--- config.mk ---
export PLATFORM = asap7
export DESIGN_NAME = echo_capture
export DESIGN_NICKNAME = d
export VERILOG_FILES = /design/src/rtl/echo_capture_pkg.sv /design/src/rtl/echo_capture_fifo.sv /design/src/rtl/echo_capture.sv
export SDC_FILE = /design/constraint.sdc
export NUM_CORES = 1
export LEC_CHECK = 0
export BUFFER_PORTS_ARGS = -buffer_cell BUFx2_ASAP7_75t_R
export CORE_MARGIN = 1.2
export CORE_UTILIZATION = 55
export CORNER = TC
export CTS_CLUSTER_SIZE = 16
export DETAILED_ROUTE_END_ITERATION = 7
export PLACE_DENSITY = 0.85
export SLEW_MARGIN = 10
export SYNTH_ARGS = -nofsm -noshare
export SYNTH_HDL_FRONTEND = slang
export SYNTH_SLANG_ARGS = --single-unit
export TNS_END_PERCENT = 20
--- constraint.sdc ---
# times in ps, capacitances in fF
create_clock -name clk -period 1144 [get_ports clk]
set_input_delay 171.6 -clock clk [delete_from_list [all_inputs] [get_ports clk]]
set_output_delay 171.6 -clock clk [all_outputs]
set_load 5 [all_outputs]
--- src/rtl/echo_capture_pkg.sv ---
// Shared types and width helpers for the echo capture stage.
// Optional build macro: ECHO_CAPTURE_TIMESTAMP_EN widens each result by a 16-bit timestamp.
package echo_capture_pkg;

    typedef enum logic [1:0] {
        IDLE   = 2'd0,
        SETTLE = 2'd1,
        SAMPLE = 2'd2,
        PUSH   = 2'd3
    } state_e;

    localparam int TS_W = 16;

    function automatic int out_w(input int data_w);
`ifdef ECHO_CAPTURE_TIMESTAMP_EN
        return data_w + TS_W;
`else
        return data_w;
`endif
    endfunction

endpackage

--- src/rtl/echo_capture_fifo.sv ---
// First-word-fall-through result queue; head, valid and count are registered.
module echo_capture_fifo #(
    parameter int WIDTH = 6,
    parameter int DEPTH = 8
) (
    input  logic                   clk,
    input  logic                   rst_n,
    input  logic                   push_i,
    input  logic [WIDTH-1:0]       wdata_i,
    input  logic                   pop_i,
    output logic                   accept_o,
    output logic                   valid_o,
    output logic [WIDTH-1:0]       data_o,
    output logic [$clog2(DEPTH):0] count_o
);
    localparam int PTR_W = $clog2(DEPTH);
    localparam int CNT_W = PTR_W + 1;
    localparam logic [CNT_W-1:0] FULL_C = CNT_W'(DEPTH);
    localparam logic [CNT_W-1:0] ZERO_C = {CNT_W{1'b0}};

    logic [WIDTH-1:0] mem_q [DEPTH];
    logic [PTR_W-1:0] rd_ptr_q, rd_ptr_d, wr_ptr_q, wr_ptr_d;
    logic [CNT_W-1:0] count_q, count_d;
    logic [WIDTH-1:0] data_q, data_d, head_s;
    logic             valid_q, pop_s, push_s;

    // Handshake qualification, pointer/occupancy update and next head value
    always_comb begin
        pop_s    = pop_i && (count_q != ZERO_C);
        push_s   = push_i && ((count_q != FULL_C) || pop_s);
        rd_ptr_d = rd_ptr_q;
        wr_ptr_d = wr_ptr_q;
        count_d  = count_q;
        head_s   = mem_q[rd_ptr_q];
        data_d   = data_q;
        if (pop_s) rd_ptr_d = rd_ptr_q + PTR_W'(1);
        else       rd_ptr_d = rd_ptr_q;
        if (push_s) wr_ptr_d = wr_ptr_q + PTR_W'(1);
        else        wr_ptr_d = wr_ptr_q;
        case ({push_s, pop_s})
            2'b10:   count_d = count_q + CNT_W'(1);
            2'b01:   count_d = count_q - CNT_W'(1);
            default: count_d = count_q;
        endcase
        // The incoming word is the new head only when nothing remains ahead of it.
        if (push_s && (count_q == CNT_W'(pop_s))) head_s = wdata_i;
        else                                      head_s = mem_q[rd_ptr_d];
        if (count_d != ZERO_C) data_d = head_s;
        else                   data_d = data_q;
    end

    // Storage array write
    always_ff @(posedge clk or negedge rst_n) begin
        if (!rst_n) begin
            for (int i = 0; i < DEPTH; i++) mem_q[i] <= {WIDTH{1'b0}};
        end else if (push_s) begin
            mem_q[wr_ptr_q] <= wdata_i;
        end
    end

    // Pointer, count and head registers
    always_ff @(posedge clk or negedge rst_n) begin
        if (!rst_n) begin
            rd_ptr_q <= {PTR_W{1'b0}};
            wr_ptr_q <= {PTR_W{1'b0}};
            count_q  <= ZERO_C;
            data_q   <= {WIDTH{1'b0}};
            valid_q  <= 1'b0;
        end else begin
            rd_ptr_q <= rd_ptr_d;
            wr_ptr_q <= wr_ptr_d;
            count_q  <= count_d;
            data_q   <= data_d;
            valid_q  <= (count_d != ZERO_C);
        end
    end

    assign accept_o = push_s;
    assign valid_o  = valid_q;
    assign data_o   = data_q;
    assign count_o  = count_q;

endmodule

--- src/rtl/echo_capture.sv ---
// Echo capture: synchronise pins, settle, majority-vote samples, queue results.
// Optional build macro: ECHO_CAPTURE_TIMESTAMP_EN prepends a latched 16-bit cycle stamp.
module echo_capture
    import echo_capture_pkg::*;
#(
    parameter int DATA_W        = 6,
    parameter int SETTLE_CYCLES = 4,
    parameter int NUM_SAMPLES   = 3,
    parameter int FIFO_DEPTH    = 8
) (
    input  logic                        clk,
    input  logic                        rst_n,
    input  logic [DATA_W-1:0]           pin_in,
    input  logic                        start,
    output logic                        busy,
    output logic                        out_valid,
    input  logic                        out_ready,
    output logic [out_w(DATA_W)-1:0]    out_data,
    output logic [$clog2(FIFO_DEPTH):0] fifo_count,
    output logic                        overflow,
    input  logic                        clear_overflow
);
    localparam int OUT_W     = out_w(DATA_W);
    localparam int VCNT_W    = $clog2(NUM_SAMPLES + 1);
    localparam int PHASE_MAX = (SETTLE_CYCLES > NUM_SAMPLES) ? SETTLE_CYCLES : NUM_SAMPLES;
    localparam int PH_W      = $clog2(PHASE_MAX + 1);
    localparam logic [PH_W-1:0]   SETTLE_LAST = PH_W'(SETTLE_CYCLES - 1);
    localparam logic [PH_W-1:0]   SAMPLE_LAST = PH_W'(NUM_SAMPLES - 1);
    localparam logic [VCNT_W-1:0] HALF_C      = VCNT_W'(NUM_SAMPLES / 2);

    logic [DATA_W-1:0] sync1_q, sync2_q;
    state_e            state_q, state_d;
    logic [PH_W-1:0]   phase_q, phase_d;
    logic [VCNT_W-1:0] ones_q [DATA_W];
    logic [VCNT_W-1:0] ones_d [DATA_W];
    logic [DATA_W-1:0] vote_s;
    logic [OUT_W-1:0]  push_data_s;
    logic              push_s, accept_s, busy_q, overflow_q, overflow_d;

    // Two-flop resynchroniser for the asynchronous pins
    always_ff @(posedge clk or negedge rst_n) begin
        if (!rst_n) begin
            sync1_q <= {DATA_W{1'b0}};
            sync2_q <= {DATA_W{1'b0}};
        end else begin
            sync1_q <= pin_in;
            sync2_q <= sync1_q;
        end
    end

    // Next state, phase counter and per-bit ones accumulation
    always_comb begin
        state_d = state_q;
        phase_d = phase_q;
        ones_d  = ones_q;
        push_s  = 1'b0;
        case (state_q)
            IDLE: begin
                if (start) begin
                    state_d = SETTLE;
                    phase_d = {PH_W{1'b0}};
                    for (int i = 0; i < DATA_W; i++) ones_d[i] = {VCNT_W{1'b0}};
                end else begin
                    state_d = IDLE;
                end
            end
            SETTLE: begin
                if (phase_q == SETTLE_LAST) begin
                    state_d = SAMPLE;
                    phase_d = {PH_W{1'b0}};
                end else begin
                    phase_d = phase_q + PH_W'(1);
                end
            end
            SAMPLE: begin
                for (int i = 0; i < DATA_W; i++) ones_d[i] = ones_q[i] + VCNT_W'(sync2_q[i]);
                if (phase_q == SAMPLE_LAST) begin
                    state_d = PUSH;
                    phase_d = {PH_W{1'b0}};
                end else begin
                    phase_d = phase_q + PH_W'(1);
                end
            end
            PUSH: begin
                push_s  = 1'b1;
                state_d = IDLE;
            end
            default: begin
                state_d = IDLE;
                phase_d = {PH_W{1'b0}};
            end
        endcase
    end

    // Majority decision per bit from the completed sample counts
    always_comb begin
        vote_s = {DATA_W{1'b0}};
        for (int i = 0; i < DATA_W; i++) vote_s[i] = (ones_q[i] > HALF_C);
    end

    // A dropped push sets the sticky flag even when a clear arrives together
    always_comb begin
        if (push_s && !accept_s)  overflow_d = 1'b1;
        else if (clear_overflow)  overflow_d = 1'b0;
        else                      overflow_d = overflow_q;
    end

    // Capture FSM, vote counters and status registers
    always_ff @(posedge clk or negedge rst_n) begin
        if (!rst_n) begin
            state_q    <= IDLE;
            phase_q    <= {PH_W{1'b0}};
            busy_q     <= 1'b0;
            overflow_q <= 1'b0;
            for (int i = 0; i < DATA_W; i++) ones_q[i] <= {VCNT_W{1'b0}};
        end else begin
            state_q    <= state_d;
            phase_q    <= phase_d;
            busy_q     <= (state_d != IDLE);
            overflow_q <= overflow_d;
            ones_q     <= ones_d;
        end
    end

`ifdef ECHO_CAPTURE_TIMESTAMP_EN
    logic [TS_W-1:0] ts_cnt_q, ts_q;

    // Free-running cycle counter, snapshotted as sampling begins
    always_ff @(posedge clk or negedge rst_n) begin
        if (!rst_n) begin
            ts_cnt_q <= {TS_W{1'b0}};
            ts_q     <= {TS_W{1'b0}};
        end else begin
            ts_cnt_q <= ts_cnt_q + TS_W'(1);
            if ((state_q == SETTLE) && (state_d == SAMPLE)) ts_q <= ts_cnt_q;
            else                                            ts_q <= ts_q;
        end
    end

    assign push_data_s = {ts_q, vote_s};
`else
    assign push_data_s = vote_s;
`endif

    echo_capture_fifo #(
        .WIDTH (OUT_W),
        .DEPTH (FIFO_DEPTH)
    ) u_fifo (
        .clk      (clk),
        .rst_n    (rst_n),
        .push_i   (push_s),
        .wdata_i  (push_data_s),
        .pop_i    (out_ready),
        .accept_o (accept_s),
        .valid_o  (out_valid),
        .data_o   (out_data),
        .count_o  (fifo_count)
    );

    assign busy     = busy_q;
    assign overflow = overflow_q;

endmodule

==> out/results.tsv <==
stage	metric	value	unit
power_and_ir_drop	max-vdd-ir-drop	2.23	mV
yosys	synth.distinct_cells	37	
sta	fin_tns_setup	0	ps
floorplan	ios	24	
yosys	synthArstFlopShare	100	%
clocking	postCtsHoldBufs	0	
grt	grt_pass1_vias	4297	
grt	grtUsageTotal	8.53	%
yosys	synthFlopType	DFFASRHQNx1	
grt	grt_max_degree	58	
sta	max_freq	2.12	GHz
setup_path	crit_required	1195	ps
clocking	clk_latency	68	ps
sta	final_max_slew_viol_count	0	
floorplan	die_h	14.0	um
clocking	cts_resized	0	
yosys	seq_area_frac_synth	49.6	%
power_and_ir_drop	p_per_area	6070	nW/um2
yosys	yosysWarnings	1	
sta	relSlewSlack	46.1	%
floorplan	initial_utilization	56.3	%
clocking	numCtsBuffers	9	
place	io_buffers	23	
setup_path	cp_max_fo	13	
run_status	status	finished, final reports clean	
setup_path	worstPathArrival	524	ps
power_and_ir_drop	p_leak	0.0498	uW
cells_and_area	fin_util	62.3	%
floorplan	die_x	14.0	um
setup_path	critPathKind	reg2reg	
job	drv_cap	0	
clocking	postCtsSetupBuffers	0	
sta	worst_pin_slew	173	ps
sta	period_share	41.3	%
clocking	clkTransAtPathRegs	30	ps
detailed_routing	totalWireLength	1320	um
yosys	yosys.area.top_type	DFFASRHQNx1	
detailed_routing	wl_per_cell	1.96	um
cells_and_area	drive_gt1_share	27.2	%
sta	hold_violations	0	
detailed_routing	drcViolationCount	0	
grt	grt_pass1_wl	2140	um
sta	min_period	473	ps
sta	setup-violations-final	0	
sta	finalClockSkew	4.99	ps
detailed_routing	vias_per_cell	7.19	
cells_and_area	diodes	0	
min_path	hold_class	reg2reg	
floorplan	core_area	130	um2
yosys	synth_area_per_cell	0.153	um2
floorplan	row_count	42	
clocking	cts_tree	built	
yosys	synth_most_common_cell	DFFASRHQNx1	
setup_path	worst_setup_path_start_kind	register	
cells_and_area	nets	595	
clocking	cts_max_path_buffers	2	
yosys	synth_common_cells	96 x DFFASRHQNx1, 72 x OA21x2, 53 x NAND2x1, 50 x INVx1, 28 x AO21x1	
yosys	syn_area	73.4	um2
grt	overflow	0	
floorplan	fp.dieArea	195	um2
detailed_routing	dr.first_iter.drc_count	135	
cells_and_area	final_area	81.3	um2
cells_and_area	areaGrowthSynthToFinish	10.7	%
sta	rsz0062_at_grt	false	
clocking	cts-root-buf	BUFx4	
place	gp_congestion	0.558	
detailed_routing	detailroute.via_count	4832	
yosys	synthCells	480	
clocking	htreeDepth	3	
yosys	synth_seq_cells	96	
clocking	cts_sinks	96	
yosys	synth_top_area_share	49.6	%
place	hpwl	948	um
place	dpl_cell_area	79.3	um2
setup_path	end_kind	register	
yosys	synthTopCellsByArea	DFFASRHQNx1 50%, OA21x2 10%, NAND2x1 6.3%, AO21x1 3.3%, OAI21x1 3.3%	
detailed_routing	first_pass_iters	7	
detailed_routing	ant_nets	0	
cells by family after synthesis:
kind of cell | after synthesis | synth area share, %
flops | 96 | 49.6
fa+ha+maj | 1 | 0.278
simple gates | 126 | 15.9
buf+inv | 79 | 6.48
compound gates | 172 | 26.6
xor+xnor | 5 | 1.11
other cells | 1 | 0.0596
metal layers:
metal	wire [um]	part of all wire [%]	vias to the layer above	GRT usage, %
M2	492	37	2711	20.7
M6	0	0	0	0
M1	-	-	1751	-
M4	151	11	27	2.54
M3	652	50	343	16.8
M5	19	1.4	0	1.64
M7	0	0	-	0
final cells by class:
class,count,area (um2)
Sequential cell,96,36.4
Tap cell,84,2.45
Tie cell,96,4.20
Clock inverter,6,0.846
Timing Repair Buffer,24,1.78
Multi-Input combinational cell,304,32.2
Clock buffer,10,1.09
Inverter,52,2.32
Fill cell,598,49.1
worst paths after layout:
path	cells past startpoint	to	from	slack [ps]
worst max-delay path	11	u_fifo.data_o[0]	u_fifo.count_o[0]	671
min in group asynchronous	1	u_fifo.count_o[1]	rst_n	128
max in group asynchronous	2	u_fifo.wr_ptr_q[0]	rst_n	874
worst min-delay path	1	sync2_q[0]	sync1_q[0]	46
worst min register to register	1	sync2_q[0]	sync1_q[0]	46
worst max register to register	11	u_fifo.data_o[0]	u_fifo.count_o[0]	671
layout by cell type (no fill, tap or decap), types with 5 or more instances in the layout:
master	netlist	layout
AND2x2	11	11
AND3x1	10	10
AO21x1	28	28
AO221x1	11	11
AOI211x1	6	6
AOI21x1	5	5
BUFx2	19	22
BUFx4	0	9
DFFASRHQNx1	96	96
INVx1	50	50
NAND2x1	53	53
NOR2x1	19	19
OA211x2	7	7
OA21x2	72	72
OA22x2	6	6
OAI21x1	21	21
OR2x2	7	7
OR3x1	12	12
OR4x1	10	10
TIEHIx1	1	96
registers in the layout, summed over array words and instances (netlist names):
name	count
busy	1
ones_q	12
overflow	1
phase_q	3
state_q	2
sync1_q	6
sync2_q	6
u_fifo.count_o	4
u_fifo.data_o	6
u_fifo.mem_q	48
u_fifo.rd_ptr_q	3
u_fifo.valid_o	1
u_fifo.wr_ptr_q	3
power breakdown:
group | total (uW) | switching, uW | leakage (uW) | internal (uW)
clock network | 57.0 | 36.4 | 0.00210 | 20.6
registers | 193 | 39.8 | 0.0172 | 153
logic | 244 | 119 | 0.0304 | 125
total | 494 | 195 | 0.0498 | 299
worst max-delay path: stages (launching register included):
cell	delay, ps
DFFASRHQNx1	88
AND4x2	76
OR2x2	39
INVx1	13
FAx1	29
INVx1	14
OR3x1	27
OA31x2	29
XNOR2x1	23
OR3x1	71
OAI21x1	19
OA22x2	24
per-stage QoR:
step	hold WS [ps]	power, uW	cells	setup WS [ps]
after floorplan	46.6	415	575	655
after global placement	47.0	432	656	638
after detailed placement	47.2	437	656	630
after CTS	45.6	492	672	674
after global routing	46.7	511	672	654
final	45.5	494	672	671
No activity file was read; power rests on OpenSTA's default activity.
